This design was run with a modified .lib file in place of the original IHP SG13G2 PDK's. Gate delays, capacitances and power were changed (see the excerpt below), so these are not the results of the original IHP SG13G2. The PDK's .lef, .gds and wire RC files are unchanged.

File: config.mk
export PLATFORM = ihp-sg13g2
export DESIGN_NAME = prog_loader
export DESIGN_NICKNAME = d
export VERILOG_FILES = /design/src/rtl/avr_pkg.sv /design/src/rtl/prog_sync_hunt.sv /design/src/rtl/prog_loader.sv
export SDC_FILE = /design/constraint.sdc
export NUM_CORES = 1
export LEC_CHECK = 0
export BUFFER_PORTS_ARGS = -buffer_cell sg13g2_buf_2
export CORE_ASPECT_RATIO = 1.1
export CORE_MARGIN = 20
export CORE_UTILIZATION = 50
export DETAILED_ROUTE_END_ITERATION = 8
export GPL_TIMING_DRIVEN = 0
export LIB_FILES = /design/modified/sg13g2_stdcell_typ_1p20V_25C.lib
export MAX_ROUTING_LAYER = Metal4
export PLACE_DENSITY = 0.72
export SYNTH_ARGS = -nofsm -noshare
export SYNTH_HDL_FRONTEND = slang
export SYNTH_SLANG_ARGS = --single-unit
File: constraint.sdc
create_clock -name i_clk -period 2.6 [get_ports i_clk]
set_input_delay 0.52 -clock i_clk [delete_from_list [all_inputs] [get_ports i_clk]]
set_output_delay 0.52 -clock i_clk [all_outputs]
set_load 0.05 [all_outputs]
File: src/rtl/avr_pkg.sv
// Shared definitions for the program loader: FSM state encoding, default entry key
// and a small sizing helper.
package avr_pkg;

    typedef enum logic [2:0] {
        StHunt0,
        StHunt1,
        StHunt2,
        StLoad,
        StExit
    } loader_state_e;

    localparam logic [7:0] SYNC0_DEF = 8'hA9;
    localparam logic [7:0] SYNC1_DEF = 8'h44;
    localparam logic [7:0] SYNC2_DEF = 8'h45;

    // Counter width for n states, never below one bit.
    function automatic int unsigned cnt_bits(input int unsigned n);
        return (n > 1) ? $clog2(n) : 1;
    endfunction

endpackage

File: src/rtl/prog_sync_hunt.sv
// Entry-key hunter: watches the byte stream for SYNC0, SYNC1, SYNC2 and flags the
// cycle in which the final key byte arrives.
module prog_sync_hunt
    import avr_pkg::*;
#(
    parameter logic [7:0] SYNC0 = SYNC0_DEF,
    parameter logic [7:0] SYNC1 = SYNC1_DEF,
    parameter logic [7:0] SYNC2 = SYNC2_DEF
) (
    input  logic       i_clk,
    input  logic       i_reset,
    input  logic       i_enable,
    input  logic [7:0] i_rx_data,
    input  logic       i_rx_valid,
    output logic       o_key_found
);

    loader_state_e r_state;

    // Decoded rather than registered so the loader enters LOAD on the same edge.
    assign o_key_found = i_enable && i_rx_valid && (r_state == StHunt2) &&
                         (i_rx_data == SYNC2);

    always_ff @(posedge i_clk or negedge i_reset) begin
        if (!i_reset) begin
            r_state <= StHunt0;
        end else if (!i_enable) begin
            r_state <= StHunt0;
        end else if (i_rx_valid) begin
            case (r_state)
                StHunt0: begin
                    if (i_rx_data == SYNC0) r_state <= StHunt1;
                end
                StHunt1: begin
                    if (i_rx_data == SYNC1)      r_state <= StHunt2;
                    else if (i_rx_data == SYNC0) r_state <= StHunt1;
                    else                         r_state <= StHunt0;
                end
                StHunt2: begin
                    if (i_rx_data == SYNC2)      r_state <= StHunt0;
                    else if (i_rx_data == SYNC0) r_state <= StHunt1;
                    else                         r_state <= StHunt0;
                end
                default: r_state <= StHunt0;
            endcase
        end
    end

endmodule

File: src/rtl/prog_loader.sv
// UART program loader: after the entry key, packs payload bytes into flash words,
// writes them sequentially, keeps a byte checksum and leaves on an idle timeout.
module prog_loader
    import avr_pkg::*;
#(
    parameter int unsigned ADDR_W         = 14,
    parameter int unsigned WORD_BYTES     = 2,
    parameter int unsigned TIMEOUT_CYCLES = 5000000,
    parameter logic [7:0]  SYNC0          = SYNC0_DEF,
    parameter logic [7:0]  SYNC1          = SYNC1_DEF,
    parameter logic [7:0]  SYNC2          = SYNC2_DEF,
    parameter bit          MSB_FIRST      = 1'b1
) (
    input  logic                    i_clk,
    input  logic                    i_reset,
    input  logic [7:0]              i_rx_data,
    input  logic                    i_rx_valid,
    output logic                    o_prog_mode,
    output logic                    o_core_hold,
    output logic [ADDR_W-1:0]       o_flash_addr,
    output logic [8*WORD_BYTES-1:0] o_flash_data,
    output logic                    o_flash_we,
    output logic                    o_done,
    output logic                    o_done_err,
    output logic [7:0]              o_chk_sum
);

    localparam int unsigned LW = cnt_bits(WORD_BYTES);
    localparam int unsigned TW = cnt_bits(TIMEOUT_CYCLES + 1);
    localparam int unsigned DW = 8 * WORD_BYTES;
    localparam logic [LW-1:0] LANE_LAST = LW'(WORD_BYTES - 1);
    localparam logic [TW-1:0] TO_LOAD   = TW'(TIMEOUT_CYCLES);

    loader_state_e     r_state;
    logic [LW-1:0]     r_lane;
    logic [ADDR_W-1:0] r_addr;
    logic [DW-1:0]     r_word;
    logic [TW-1:0]     r_timeout;
    logic              r_ovf;
    logic              r_prog_mode;
    logic [ADDR_W-1:0] r_flash_addr;
    logic [DW-1:0]     r_flash_data;
    logic              r_flash_we;
    logic              r_done;
    logic              r_done_err;
    logic [7:0]        r_chk_sum;

    logic          w_key_found;
    logic [LW-1:0] w_sel;
    logic [DW-1:0] w_word;

    prog_sync_hunt #(
        .SYNC0 (SYNC0),
        .SYNC1 (SYNC1),
        .SYNC2 (SYNC2)
    ) u_hunt (
        .i_clk       (i_clk),
        .i_reset     (i_reset),
        .i_enable    (r_state == StHunt0),
        .i_rx_data   (i_rx_data),
        .i_rx_valid  (i_rx_valid),
        .o_key_found (w_key_found)
    );

    assign w_sel = MSB_FIRST ? (LANE_LAST - r_lane) : r_lane;

    // Current partial word with the incoming byte merged into its lane.
    always_comb begin
        int unsigned w_bit;
        w_bit  = 32'(w_sel) * 8;
        w_word = r_word;
        w_word[w_bit +: 8] = i_rx_data;
    end

    always_ff @(posedge i_clk or negedge i_reset) begin
        if (!i_reset) begin
            r_state      <= StHunt0;
            r_lane       <= '0;
            r_addr       <= '0;
            r_word       <= '0;
            r_timeout    <= '0;
            r_ovf        <= 1'b0;
            r_prog_mode  <= 1'b0;
            r_flash_addr <= '0;
            r_flash_data <= '0;
            r_flash_we   <= 1'b0;
            r_done       <= 1'b0;
            r_done_err   <= 1'b0;
            r_chk_sum    <= '0;
        end else begin
            r_flash_we <= 1'b0;
            r_done     <= 1'b0;
            r_done_err <= 1'b0;
            case (r_state)
                StLoad: begin
                    if (i_rx_valid) begin
                        r_word    <= w_word;
                        r_chk_sum <= r_chk_sum + i_rx_data;
                        r_timeout <= TO_LOAD;
                        if (r_lane == LANE_LAST) begin
                            r_lane <= '0;
                            if (!r_ovf) begin
                                r_flash_we   <= 1'b1;
                                r_flash_addr <= r_addr;
                                r_flash_data <= w_word;
                                if (r_addr == '1) r_ovf  <= 1'b1;
                                else              r_addr <= r_addr + ADDR_W'(1);
                            end
                        end else begin
                            r_lane <= r_lane + LW'(1);
                        end
                    end else if (r_timeout <= TW'(1)) begin
                        r_timeout   <= '0;
                        r_state     <= StExit;
                        r_prog_mode <= 1'b0;
                        r_done      <= 1'b1;
                        r_done_err  <= (r_lane != '0) | r_ovf;
                    end else begin
                        r_timeout <= r_timeout - TW'(1);
                    end
                end
                StExit: begin
                    // Any partial word is dropped here.
                    r_state <= StHunt0;
                    r_lane  <= '0;
                    r_word  <= '0;
                end
                default: begin
                    if (w_key_found) begin
                        r_state     <= StLoad;
                        r_prog_mode <= 1'b1;
                        r_lane      <= '0;
                        r_addr      <= '0;
                        r_word      <= '0;
                        r_ovf       <= 1'b0;
                        r_chk_sum   <= '0;
                        r_timeout   <= TO_LOAD;
                    end
                end
            endcase
        end
    end

    assign o_prog_mode  = r_prog_mode;
    assign o_core_hold  = r_prog_mode;
    assign o_flash_addr = r_flash_addr;
    assign o_flash_data = r_flash_data;
    assign o_flash_we   = r_flash_we;
    assign o_done       = r_done;
    assign o_done_err   = r_done_err;
    assign o_chk_sum    = r_chk_sum;

endmodule

File: ihp-sg13g2_excerpts/config.mk
# From ihp-sg13g2/config.mk (excerpt)
# The design's config.mk overrides what is set with ?=.
export DONT_USE_CELLS += \
sg13g2_lgcp_1 \
sg13g2_sighold \
sg13g2_slgcp_1 \
sg13g2_dfrbp_2
export IO_PLACER_V ?= Metal2
export IO_PLACER_H ?= Metal3
export MIN_ROUTING_LAYER    ?= Metal2
export MAX_ROUTING_LAYER    ?= Metal5
File: ihp-sg13g2_excerpts/tech.lef
# From ihp-sg13g2/lef/sg13g2_tech.lef (excerpt)
LAYER Metal1
  TYPE ROUTING ;
  DIRECTION HORIZONTAL ;
  PITCH 0.42 ;
  WIDTH 0.16 ;
END Metal1
LAYER Metal2
  TYPE ROUTING ;
  DIRECTION VERTICAL ;
  PITCH 0.48 ;
  WIDTH 0.20 ;
END Metal2
LAYER Metal3
  TYPE ROUTING ;
  DIRECTION HORIZONTAL ;
  PITCH 0.42 ;
  WIDTH 0.20 ;
END Metal3
LAYER Metal4
  TYPE ROUTING ;
  DIRECTION VERTICAL ;
  PITCH 0.48 ;
  WIDTH 0.20 ;
END Metal4
LAYER Metal5
  TYPE ROUTING ;
  DIRECTION HORIZONTAL ;
  PITCH 0.42 ;
  WIDTH 0.20 ;
END Metal5
# From ihp-sg13g2/lef/sg13g2_stdcell.lef (excerpt)
SITE CoreSite
  CLASS CORE ;
  SIZE 0.48 BY 3.78 ;
END CoreSite
File: ihp-sg13g2_excerpts/setRC.tcl
# From ihp-sg13g2/setRC.tcl (excerpt)
# Resistance in kohm and capacitance in pF, per um of wire. Final timing uses extracted values instead.
set_layer_rc -layer Metal2 -resistance 2.53519E-03 -capacitance 1.69121E-04
set_layer_rc -layer Metal3 -resistance 1.54329E-03 -capacitance 1.82832E-04
set_layer_rc -layer Metal4 -resistance 6.31424E-04 -capacitance 1.66454E-04
set_layer_rc -layer Metal5 -resistance 6.84051E-04 -capacitance 8.57431E-05
set_wire_rc -signal -resistance 2.07259E-03 -capacitance 1.73072E-04
set_wire_rc -clock -resistance 2.48603E-03 -capacitance 1.44812E-04
File: ihp-sg13g2_excerpts/modified/cells.lib
/* modified .lib (not the original values) */
/* An excerpt, not the whole library; the values are the modified ones that the flow read. It holds,
   for a selection of cell families, the type with the most total area after synthesis. It also
   covers part of the worst setup path after layout. Some of that path's arcs have their delay
   table, with only the index points near the path's slews and loads. Further tables are examples,
   with their first few index points only. Everything else is left out. */
/* /design/modified/sg13g2_stdcell_typ_1p20V_25C.lib (modified) */
library (sg13g2_stdcell_typ_1p20V_25C) {
  delay_model : table_lookup;
  capacitive_load_unit (1,pf);
  leakage_power_unit : "1pW";
  time_unit : "1ns";
  voltage_unit : "1V";
  nom_voltage : 1.2;
  power_lut_template (POWER_7x7ds1) {
    variable_1 : input_transition_time;
    variable_2 : total_output_net_capacitance;
  }
  lu_table_template (TIMING_DELAY_7x7ds1) {
    variable_1 : input_net_transition;
    variable_2 : total_output_net_capacitance;
  }
  power_lut_template (passive_POWER_7x1ds1) {
    variable_1 : input_transition_time;
  }
  cell (sg13g2_a21oi_1) {
    area : 9.072;
    pin (Y) {
      direction : "output";
      function : "!((A1*A2)+B1)";
      max_capacitance : 0.3;
      timing () {
        related_pin : "A2";
        timing_sense : negative_unate;
        timing_type : combinational;
        cell_fall (TIMING_DELAY_7x7ds1) {
          index_1 ("0.0966, 0.174");
          index_2 ("0.001, 0.0234");
          values ( \
            "0.0913818, 0.221235", \
            "0.115234, 0.261983" \
          );
        }
      }
    }
    pin (A1) {
      direction : "input";
      capacitance : 0.00217002;
      rise_capacitance : 0.00214986;
      fall_capacitance : 0.00219018;
    }
    pin (A2) {
      direction : "input";
      capacitance : 0.00219563;
      rise_capacitance : 0.00222899;
      fall_capacitance : 0.00216228;
    }
    pin (B1) {
      direction : "input";
      capacitance : 0.00207237;
      rise_capacitance : 0.00212314;
      fall_capacitance : 0.00202161;
    }
  }
  cell (sg13g2_a22oi_1) {
    area : 10.8486;
    cell_leakage_power : 58.3233;
    pin (Y) {
      direction : "output";
      function : "!((A1*A2)+(B1*B2))";
      max_capacitance : 0.3;
    }
    pin (A1) {
      direction : "input";
      capacitance : 0.0022346;
      rise_capacitance : 0.00221801;
      fall_capacitance : 0.00225119;
    }
    pin (A2) {
      direction : "input";
      capacitance : 0.0022289;
      rise_capacitance : 0.00226588;
      fall_capacitance : 0.00219192;
    }
    pin (B1) {
      direction : "input";
      capacitance : 0.00218727;
      rise_capacitance : 0.00228604;
      fall_capacitance : 0.0020885;
    }
    pin (B2) {
      direction : "input";
      capacitance : 0.00217108;
      rise_capacitance : 0.00221673;
      fall_capacitance : 0.00212544;
    }
  }
  cell (sg13g2_and2_1) {
    area : 9.072;
    cell_leakage_power : 101.831;
    pin (X) {
      direction : "output";
      function : "(A*B)";
      max_capacitance : 0.3;
      timing () {
        related_pin : "A";
        timing_sense : positive_unate;
        timing_type : combinational;
        cell_rise (TIMING_DELAY_7x7ds1) {
          index_1 ("0.174, 0.3294");
          index_2 ("0.001, 0.0234");
          values ( \
            "0.125592, 0.199705", \
            "0.156939, 0.234115" \
          );
        }
      }
    }
    pin (A) {
      direction : "input";
      capacitance : 0.00203405;
      rise_capacitance : 0.0020355;
      fall_capacitance : 0.00203259;
    }
    pin (B) {
      direction : "input";
      capacitance : 0.0020289;
      rise_capacitance : 0.0020716;
      fall_capacitance : 0.00198619;
    }
  }
  cell (sg13g2_buf_1) {
    area : 7.2576;
    cell_leakage_power : 56.2617;
    pin (X) {
      direction : "output";
      function : "A";
      max_capacitance : 0.3;
      timing () {
        related_pin : "A";
        timing_sense : positive_unate;
        timing_type : combinational;
        cell_rise (TIMING_DELAY_7x7ds1) {
          index_1 ("0.0186, 0.0966");
          index_2 ("0.0234, 0.039");
          values ( \
            "0.144144, 0.198614", \
            "0.186535, 0.241094" \
          );
        }
      }
    }
    pin (A) {
      direction : "input";
      capacitance : 0.00194652;
      rise_capacitance : 0.00197175;
      fall_capacitance : 0.00192128;
    }
  }
  cell (sg13g2_buf_2) {
    area : 9.072;
    pin (X) {
      direction : "output";
      function : "A";
      max_capacitance : 0.6;
      timing () {
        related_pin : "A";
        timing_sense : positive_unate;
        timing_type : combinational;
        cell_fall (TIMING_DELAY_7x7ds1) {
          index_1 ("0.0186, 0.0966, 0.174, 0.3294");
          index_2 ("0.001, 0.0468");
          values ( \
            "0.0763096, 0.15321", \
            "0.121661, 0.200186", \
            "0.151477, 0.232384", \
            "0.193543, 0.280396" \
          );
        }
      }
    }
    pin (A) {
      direction : "input";
      capacitance : 0.00225256;
      rise_capacitance : 0.00229018;
      fall_capacitance : 0.00221495;
    }
  }
  cell (sg13g2_dfrbpq_1) {
    area : 48.9888;
    cell_leakage_power : 188.891;
    pin (Q) {
      direction : "output";
      function : "IQ";
      max_capacitance : 0.3;
      timing () {
        related_pin : "CLK";
        timing_sense : non_unate;
        timing_type : rising_edge;
        cell_fall (TIMING_DELAY_7x7ds1) {
          index_1 ("0.0186, 0.0966, 0.174");
          index_2 ("0.001, 0.0234");
          values ( \
            "0.135771, 0.184024", \
            "0.168867, 0.217231", \
            "0.191116, 0.239454" \
          );
        }
      }
    }
    pin (CLK) {
      direction : "input";
      capacitance : 0.00235423;
      rise_capacitance : 0.00252395;
      fall_capacitance : 0.00215622;
      internal_power () {
        rise_power (passive_POWER_7x1ds1) {
          index_1 ("0.0186, 0.0966");
          values ( \
            "0.0145818, 0.0140719" \
          );
        }
      }
    }
    pin (D) {
      direction : "input";
      capacitance : 0.00120668;
      rise_capacitance : 0.0011981;
      fall_capacitance : 0.00121526;
    }
    pin (RESET_B) {
      direction : "input";
      capacitance : 0.00432366;
      rise_capacitance : 0.0043321;
      fall_capacitance : 0.00431662;
    }
    ff (IQ,IQN) {
      clear : "RESET_B'";
      clocked_on : "CLK";
      next_state : "D";
    }
  }
  cell (sg13g2_inv_1) {
    area : 5.4432;
    cell_leakage_power : 34.6518;
    pin (Y) {
      direction : "output";
      function : "!(A)";
      max_capacitance : 0.3;
      timing () {
        related_pin : "A";
        timing_sense : negative_unate;
        timing_type : combinational;
        cell_rise (TIMING_DELAY_7x7ds1) {
          index_1 ("0.0186, 0.0966");
          index_2 ("0.001, 0.0234, 0.039");
          values ( \
            "0.0238551, 0.0984804, 0.148639", \
            "0.0462067, 0.14776, 0.199917" \
          );
        }
      }
    }
    pin (A) {
      direction : "input";
      capacitance : 0.00272408;
      rise_capacitance : 0.00277324;
      fall_capacitance : 0.00267492;
    }
  }
  cell (sg13g2_mux2_1) {
    area : 18.144;
    cell_leakage_power : 103.462;
    pin (X) {
      direction : "output";
      function : "(!S*A0)+(S*A1)";
      max_capacitance : 0.3;
      timing () {
        related_pin : "A0";
        timing_sense : positive_unate;
        timing_type : combinational;
        cell_rise (TIMING_DELAY_7x7ds1) {
          index_1 ("0.0186, 0.0966, 0.174");
          index_2 ("0.001, 0.0234");
          values ( \
            "0.0909821, 0.172309", \
            "0.13188, 0.213591", \
            "0.159711, 0.24245" \
          );
        }
      }
      internal_power () {
        related_pin : "S";
        rise_power (POWER_7x7ds1) {
          index_1 ("0.0186, 0.0966, 0.174");
          index_2 ("0.001, 0.0234");
          values ( \
            "0.0141598, 0.0147535", \
            "0.0140173, 0.0145809", \
            "0.0139686, 0.0144218" \
          );
        }
      }
    }
    pin (A0) {
      direction : "input";
      capacitance : 0.00233566;
      rise_capacitance : 0.00237133;
      fall_capacitance : 0.00229999;
    }
    pin (A1) {
      direction : "input";
      capacitance : 0.00242307;
      rise_capacitance : 0.0024586;
      fall_capacitance : 0.00238755;
    }
    pin (S) {
      direction : "input";
      capacitance : 0.00424226;
      rise_capacitance : 0.00428114;
      fall_capacitance : 0.00420339;
    }
  }
  cell (sg13g2_nand2_1) {
    area : 7.2576;
    cell_leakage_power : 30.8733;
    pin (Y) {
      direction : "output";
      function : "!(A*B)";
      max_capacitance : 0.3;
      timing () {
        related_pin : "A";
        timing_sense : negative_unate;
        timing_type : combinational;
        cell_rise (TIMING_DELAY_7x7ds1) {
          index_1 ("0.0186, 0.0966, 0.174");
          index_2 ("0.001, 0.0234");
          values ( \
            "0.034077, 0.13029", \
            "0.0655584, 0.194269", \
            "0.081269, 0.244962" \
          );
        }
      }
    }
    pin (A) {
      direction : "input";
      capacitance : 0.00242418;
      rise_capacitance : 0.00245922;
      fall_capacitance : 0.00238914;
    }
    pin (B) {
      direction : "input";
      capacitance : 0.00250162;
      rise_capacitance : 0.00260067;
      fall_capacitance : 0.00240257;
    }
  }
  cell (sg13g2_nor2_1) {
    area : 7.2576;
    cell_leakage_power : 36.4863;
    pin (Y) {
      direction : "output";
      function : "!(A+B)";
      max_capacitance : 0.3;
    }
    pin (A) {
      direction : "input";
      capacitance : 0.00270621;
      rise_capacitance : 0.00268084;
      fall_capacitance : 0.00273157;
    }
    pin (B) {
      direction : "input";
      capacitance : 0.00259796;
      rise_capacitance : 0.00266357;
      fall_capacitance : 0.00253235;
    }
  }
  cell (sg13g2_nor4_2) {
    area : 21.7728;
    pin (Y) {
      direction : "output";
      function : "!(A+B+C+D)";
      max_capacitance : 0.6;
      timing () {
        related_pin : "D";
        timing_sense : negative_unate;
        timing_type : combinational;
        cell_rise (TIMING_DELAY_7x7ds1) {
          index_1 ("0.0186, 0.0966");
          index_2 ("0.001, 0.0468, 0.078");
          values ( \
            "0.0740964, 0.404498, 0.624304", \
            "0.102979, 0.434982, 0.655638" \
          );
        }
      }
    }
    pin (A) {
      direction : "input";
      capacitance : 0.0051254;
      rise_capacitance : 0.00506619;
      fall_capacitance : 0.00518461;
    }
    pin (B) {
      direction : "input";
      capacitance : 0.00508827;
      rise_capacitance : 0.00507283;
      fall_capacitance : 0.00510371;
    }
    pin (C) {
      direction : "input";
      capacitance : 0.00504813;
      rise_capacitance : 0.00507313;
      fall_capacitance : 0.00502313;
    }
    pin (D) {
      direction : "input";
      capacitance : 0.00492523;
      rise_capacitance : 0.00508963;
      fall_capacitance : 0.00476084;
    }
  }
  cell (sg13g2_o21ai_1) {
    area : 9.072;
    cell_leakage_power : 51.9224;
    pin (Y) {
      direction : "output";
      function : "!((A1+A2)*B1)";
      max_capacitance : 0.3;
      timing () {
        related_pin : "A1";
        timing_sense : negative_unate;
        timing_type : combinational;
        cell_rise (TIMING_DELAY_7x7ds1) {
          index_1 ("0.0186, 0.0966");
          index_2 ("0.001, 0.0234");
          values ( \
            "0.0875624, 0.292951", \
            "0.124906, 0.335402" \
          );
        }
      }
      internal_power () {
        related_pin : "B1";
        rise_power (POWER_7x7ds1) {
          index_1 ("0.0186, 0.0966");
          index_2 ("0.001, 0.0234, 0.039");
          values ( \
            "0.00210589, 0.0027445, 0.00273502", \
            "0.00191518, 0.002451, 0.00249946" \
          );
        }
      }
    }
    pin (A1) {
      direction : "input";
      capacitance : 0.00229265;
      rise_capacitance : 0.00235564;
      fall_capacitance : 0.00222967;
    }
    pin (A2) {
      direction : "input";
      capacitance : 0.00227161;
      rise_capacitance : 0.00239873;
      fall_capacitance : 0.00214449;
    }
    pin (B1) {
      direction : "input";
      capacitance : 0.00218255;
      rise_capacitance : 0.00224374;
      fall_capacitance : 0.00212136;
    }
  }
  cell (sg13g2_or2_1) {
    area : 9.072;
    cell_leakage_power : 48.2559;
    pin (X) {
      direction : "output";
      function : "(A+B)";
      max_capacitance : 0.3;
    }
    pin (A) {
      direction : "input";
      capacitance : 0.00214781;
      rise_capacitance : 0.00213959;
      fall_capacitance : 0.00215603;
    }
    pin (B) {
      direction : "input";
      capacitance : 0.00199849;
      rise_capacitance : 0.0020436;
      fall_capacitance : 0.00195338;
    }
  }
  cell (sg13g2_or4_1) {
    area : 14.5152;
    pin (X) {
      direction : "output";
      function : "(A+B+C+D)";
      max_capacitance : 0.3;
      timing () {
        related_pin : "C";
        timing_sense : positive_unate;
        timing_type : combinational;
        cell_fall (TIMING_DELAY_7x7ds1) {
          index_1 ("0.0186, 0.0966, 0.174, 0.3294");
          index_2 ("0.001, 0.0234");
          values ( \
            "0.177875, 0.270578", \
            "0.205296, 0.298683", \
            "0.228157, 0.322458", \
            "0.264534, 0.362025" \
          );
        }
      }
    }
    pin (A) {
      direction : "input";
      capacitance : 0.00225143;
      rise_capacitance : 0.00226289;
      fall_capacitance : 0.00223997;
    }
    pin (B) {
      direction : "input";
      capacitance : 0.00217252;
      rise_capacitance : 0.00220306;
      fall_capacitance : 0.00214199;
    }
    pin (C) {
      direction : "input";
      capacitance : 0.00214402;
      rise_capacitance : 0.00218837;
      fall_capacitance : 0.00209968;
    }
    pin (D) {
      direction : "input";
      capacitance : 0.00207259;
      rise_capacitance : 0.00216332;
      fall_capacitance : 0.00198187;
    }
  }
  cell (sg13g2_xor2_1) {
    area : 14.5152;
    cell_leakage_power : 129.372;
    pin (X) {
      direction : "output";
      function : "(A^B)";
      max_capacitance : 0.3;
      timing () {
        related_pin : "A";
        timing_sense : non_unate;
        timing_type : combinational;
        cell_rise (TIMING_DELAY_7x7ds1) {
          index_1 ("0.0186, 0.0966");
          index_2 ("0.001, 0.0234");
          values ( \
            "0.0675351, 0.219267", \
            "0.100441, 0.257332" \
          );
        }
      }
    }
    pin (A) {
      direction : "input";
      capacitance : 0.00528565;
      rise_capacitance : 0.00534856;
      fall_capacitance : 0.00522273;
    }
    pin (B) {
      direction : "input";
      capacitance : 0.00472476;
      rise_capacitance : 0.00479943;
      fall_capacitance : 0.00465009;
    }
  }
}
(results with the modified .lib)
The excerpt's cells in the synthesized netlist
- cells by type (cell ; number ; area (um^2)):
    dfrbpq_1 ; 93 ; 4556.0
    mux2_1 ; 31 ; 562.5
    o21ai_1 ; 59 ; 535.2
    nand2_1 ; 44 ; 319.3
    nor2_1 ; 32 ; 232.2
    a22oi_1 ; 19 ; 206.1
    a21oi_1 ; 21 ; 190.5
    buf_1 ; 19 ; 137.9
    buf_2 ; 15 ; 136.1
    inv_1 ; 25 ; 136.1
    xor2_1 ; 8 ; 116.1
    and2_1 ; 10 ; 90.7
    or2_1 ; 9 ; 81.6
    nor4_2 ; 3 ; 65.3
    or4_1 ; 2 ; 29.0
    other types (18) ; 90 ; 1019.7
    all cells ; 480 ; 8414.5

Cell delays on the worst setup path of the routed design
With extracted wires. A load is pins plus wire; the timer also models wire resistance, so a delay can differ from the table's value at that load.
- path type: reg2reg
- launch clock arrival: 0.4025 ns
- arc by arc (cell ; timing arc ; edges ; input wire delay (ns) ; input slew (ns) ; output load (pF) ; cell delay (ns)):
    dfrbpq_1 ; CLK->Q ; rise->fall ; 0.0000 ; 0.0420 ; 0.0056 ; 0.1555
    buf_2 ; A->X ; fall->fall ; 0.0000 ; 0.0234 ; 0.0078 ; 0.0905
    buf_1 ; A->X ; fall->fall ; 0.0000 ; 0.0313 ; 0.0300 ; 0.1598
    or4_1 ; C->X ; fall->fall ; 0.0007 ; 0.1231 ; 0.0064 ; 0.2359
    nor4_2 ; D->Y ; fall->rise ; 0.0000 ; 0.0555 ; 0.0114 ; 0.1630
    and2_1 ; A->X ; rise->rise ; 0.0001 ; 0.1896 ; 0.0119 ; 0.1648
    buf_2 ; A->X ; rise->rise ; 0.0001 ; 0.0661 ; 0.0142 ; 0.1240
    buf_1 ; A->X ; rise->rise ; 0.0001 ; 0.0509 ; 0.0384 ; 0.2133
    nor2_1 ; B->Y ; rise->fall ; 0.0007 ; 0.2020 ; 0.0298 ; 0.2168
    buf_2 ; A->X ; fall->fall ; 0.0003 ; 0.1565 ; 0.0126 ; 0.1651
    buf_1 ; A->X ; fall->fall ; 0.0001 ; 0.0450 ; 0.0380 ; 0.1900
    a21oi_1 ; B1->Y ; fall->rise ; 0.0002 ; 0.1536 ; 0.0037 ; 0.1286
    a21oi_1 ; A2->Y ; rise->fall ; 0.0000 ; 0.0986 ; 0.0034 ; 0.1060
- arrival: 2.5181 ns
- data required time: 2.8953 ns
- slack: 0.3772 ns

(results with the modified .lib)
==> PnR_summary.wiki <==
{| class="wikitable"
! Metric !! Value
|-
| Final wirelength || ~15000 um
|-
| Cell with the biggest individual delay on the critical path || sg13g2_or4_1
|-
| Area fraction of the dominant cell type after synthesis || around 54%
|-
| Routability cong. || ~0.57
|-
| Largest net degree at the start of global routing || 17
|-
| Post-Synthesis Mean Instance Area || 17.5 sq um
|-
| Worst Path Max Fanout || 8
|-
| Worst voltage drop across the vdd grid || between 7 and 8 mV
|-
| Post-layout min period || approximately 2200 ps
|-
| CTS buffer count || 17
|-
| Summed negative setup slack over all endpoints || 0 ps
|-
| Number of global-route vias before repair || about 3700
|-
| Die extent in y || 176 um
|-
| Number of cells after detailed placement || approximately 560
|-
| Final cycle utilization of the critical path || a little under nine tenths
|-
| FP Rows || 35
|-
| Count of pins on the block boundary || 54
|-
| Clock sink count || between 90 and 100
|-
| Sequential element share of the synthesized area || ~54%
|-
| Category of the worst setup path launch point || register
|-
| Area share of and/or/nand/nor cells after synthesis || roughly 18%
|-
| Req. time, crit path || approximately 2900 ps
|-
| Measured slew at the worst slew-check pin || between 300 and 400 ps
|-
| Largest clock skew in the final design || 6.00 ps
|-
| Endpoint type of the worst setup path || register
|-
| RSZ-0062 raised after global routing || no
|-
| Placed standard-cell area || roughly 0.009 sq mm
|-
| Root Buffer || sg13g2_buf_4
|-
| Number of hold violations in the final report || 0
|-
| DIE AREA || about 0.029 sq mm
|-
| Power Dens Cells || between 300 and 400 mW/mm^2
|-
| Layout overhead on the synthesized area || 12.4%
|-
| Total setup violations reported at the end of the flow || 0
|-
| Upper clock frequency limit || around 0.45 GHz
|-
| Core utilization of the finished layout || 58.0%
|-
| Buffers from clock root to sink, at most || 2
|-
| Commonest cells after routing, fill and taps aside || sg13g2_dfrbpq_1, sg13g2_buf_2, sg13g2_o21ai_1
|-
| Proportion of synthesized area in mux cells || between 6 and 7%
|-
| Worst setup path class || reg2reg
|-
| Cell types occupying the most area after synthesis || sg13g2_dfrbpq_1, sg13g2_mux2_1, sg13g2_o21ai_1
|-
| Dominant combinational cell family by area after synthesis || simple AND/OR/NAND/NOR gates
|-
| Hold WC Path Type || reg2reg
|-
| Number of DRC markers in iteration 0 || roughly 180
|-
| Most frequent standard cell in the layout excluding fill and tap cells || sg13g2_dfrbpq_1
|-
| Total overflow reported by the global router || 0
|-
| Number of input and output port buffers inserted || between 40 and 50
|-
| Share of post-route cells with drive strength above 1 || between 15 and 20%
|-
| Cell leakage power || around 300 nW
|-
| Unique cell type count in the Yosys netlist || 33
|-
| Cells traversed along the worst timing path || buf_2 > buf_1 > or4_1 > nor4_2 > and2_1 > buf_2 > buf_1 > nor2_1 > buf_2 > buf_1 > a21oi_1 > a21oi_1
|-
| Crit path largest cell delay || approximately 240 ps
|-
| Number of search-and-repair iterations in the first detailed-routing pass || 4
|-
| Finished layout cell area || about 0.0095 sq mm
|-
| Non-filler instance count after layout || between 500 and 600
|-
| Setup WS pre-CTS || approximately 90 ps
|-
| Insertion delay to the later sink of the worst-skew pair || roughly 410 ps
|-
| Post-CTS sizing || 0
|-
| Total half-perimeter wirelength after legalization and detailed placement || about 11000 um
|-
| Post-detailed-route wirelength per cell || approximately 26 um
|-
| Ys Warns || 1
|-
| Number of cells produced by synthesis || 480
|-
| GR Util All Layers || between 10 and 15%
|-
| Register clock-pin slew on the reported worst setup and hold paths || roughly 50 ps
|-
| Share of the synthesized area in compound gates (AO/OA/AOI/OAI) || a little over an eighth
|-
| Xor and xnor fraction of the mapped netlist area || under 10%
|-
| Max-fanout violation count || 1
|-
| Starting utilization of the core area || about half
|-
| Avg Vias per Cell || between 6 and 7
|-
| Count of unresolved DRC violations after routing || 0
|-
| Area of the mapped netlist || about 0.0084 sq mm
|-
| Wire length of the first global-routing pass || approximately 24000 um
|-
| Remaining number of nets flagged by the antenna check after routing || 0
|-
| Worst endpoint data arrival time || between 2000 and 3000 ps
|-
| Antenna violations before repair || 0
|-
| Post-CTS Repair Setup Buffers || 0
|-
| Count of vias placed by the detailed router || 3668
|-
| Slew HR || between 80 and 90%
|-
| Flops & latches, synth || 93
|-
| Ant. Diodes || 0
|-
| CTS tree || done
|-
| Final Slew Violations || 0
|-
| Run status || finished, violations left
|-
| Hold buffer count at CTS || 0
|-
| Maximum Capacitance Violations || 0
|-
| Core outline area || 0.0163 sq mm
|-
| Largest area contributor in the synthesized netlist || sg13g2_dfrbpq_1
|-
| Minimum setup slack in the final design || around 380 ps
|-
| Depth of the CTS H-tree || 4
|-
| Die X || approximately 160 um
|-
| # nets final || roughly 590
|-
| Failing checks || max-fanout violations
|-
| Post-synthesis net count || 491
|-
| Tap Cells || 0
|}
power breakdown:
part | switching, mW | total, mW | internal, mW
clock | 0.317 | 1.18 | 0.858
sequential | 0.000186 | 2.53 | 2.53
combinational | 0.0328 | 0.0536 | 0.0208
cell usage after synthesis (all sizes together):
master and count:
a221oi 1, xnor2 4, buf 40, dfrbpq 93
and4 3, nand2 44, nand2b 13, nand3b 2
nor3 13, nand3 11, mux2 31, nand4 5
or4 3, a21o 12, nor2 33, xor2 8
nor4 12, nor2b 7, a21oi 23, o21ai 59
and2 10, a22oi 19, inv 25, or2 9
path summary, 6_finish.rpt:
| kind | cells after the start | slack [ps] | to | from |
|---|---|---|---|---|
| max reg2reg | 12 | 380 | r_timeout[12]$_DFFE_PN0P_ | r_state[1]$_DFFE_PN0P_ |
| min in group asynchronous | 2 | 580 | r_addr[4]$_DFFE_PN0P_ | i_reset |
| max in group asynchronous | 4 | 1450 | o_flash_addr[1]$_DFFE_PN0P_ | i_reset |
| max | 12 | 380 | r_timeout[12]$_DFFE_PN0P_ | r_state[1]$_DFFE_PN0P_ |
| min reg2reg | 2 | 300 | r_ovf$_DFFE_PN0P_ | r_ovf$_DFFE_PN0P_ |
| min | 2 | 300 | r_ovf$_DFFE_PN0P_ | r_ovf$_DFFE_PN0P_ |
worst max-delay path, delay by kind of cell, from the launching register on:
family | cells | cell delay, ps
compound gates | 2 | 240
buf+inv | 6 | 940
flops | 1 | 160
simple gates | 4 | 780
sequential cells by signal (all words and copies together) (netlist names):
register	flops
r_word	8
o_done_err	1
r_timeout	23
o_core_hold	1
u_hunt.r_state	2
r_addr	14
o_flash_we	1
o_done	1
r_ovf	1
o_flash_addr	14
r_state	2
o_flash_data	16
r_lane	1
o_chk_sum	8
logic make-up (layout without fill, tap and decap cells):
| logic type | count (synthesis) | count (layout) |
|---|---|---|
| buffers and inverters | 65 | 160 |
| AO/OA/AOI/OAI | 114 | 114 |
| XOR/XNOR | 12 | 12 |
| multiplexers | 31 | 31 |
| flip-flops | 93 | 93 |
| AND/OR/NAND/NOR | 165 | 165 |
metal layers:
metal / global-route usage (%) / up-vias / routed length (um)
Metal1: - / 1914 / -
Metal2: 18.9 / 1675 / 8580
Metal3: 10.9 / 79 / 6190
Metal4: 0 / 0 / 289
Metal5: - / - / 0
cell type report:
class	count	area, sq um
inverter	25	136
timing repair buffer	75	624
buffer	40	379
multi-input combinational	322	3340
clock buffer	20	419
sequential	93	4560
fill	868	6860
metrics by stage:
step	hold WS [ps]	total power [mW]
finish	298	3.76
global route	314	3.84
CTS	296	3.78
detailed placement	284	2.62
global placement	269	2.62
floorplan	254	2.59
Power figures use the tool's default switching activity.
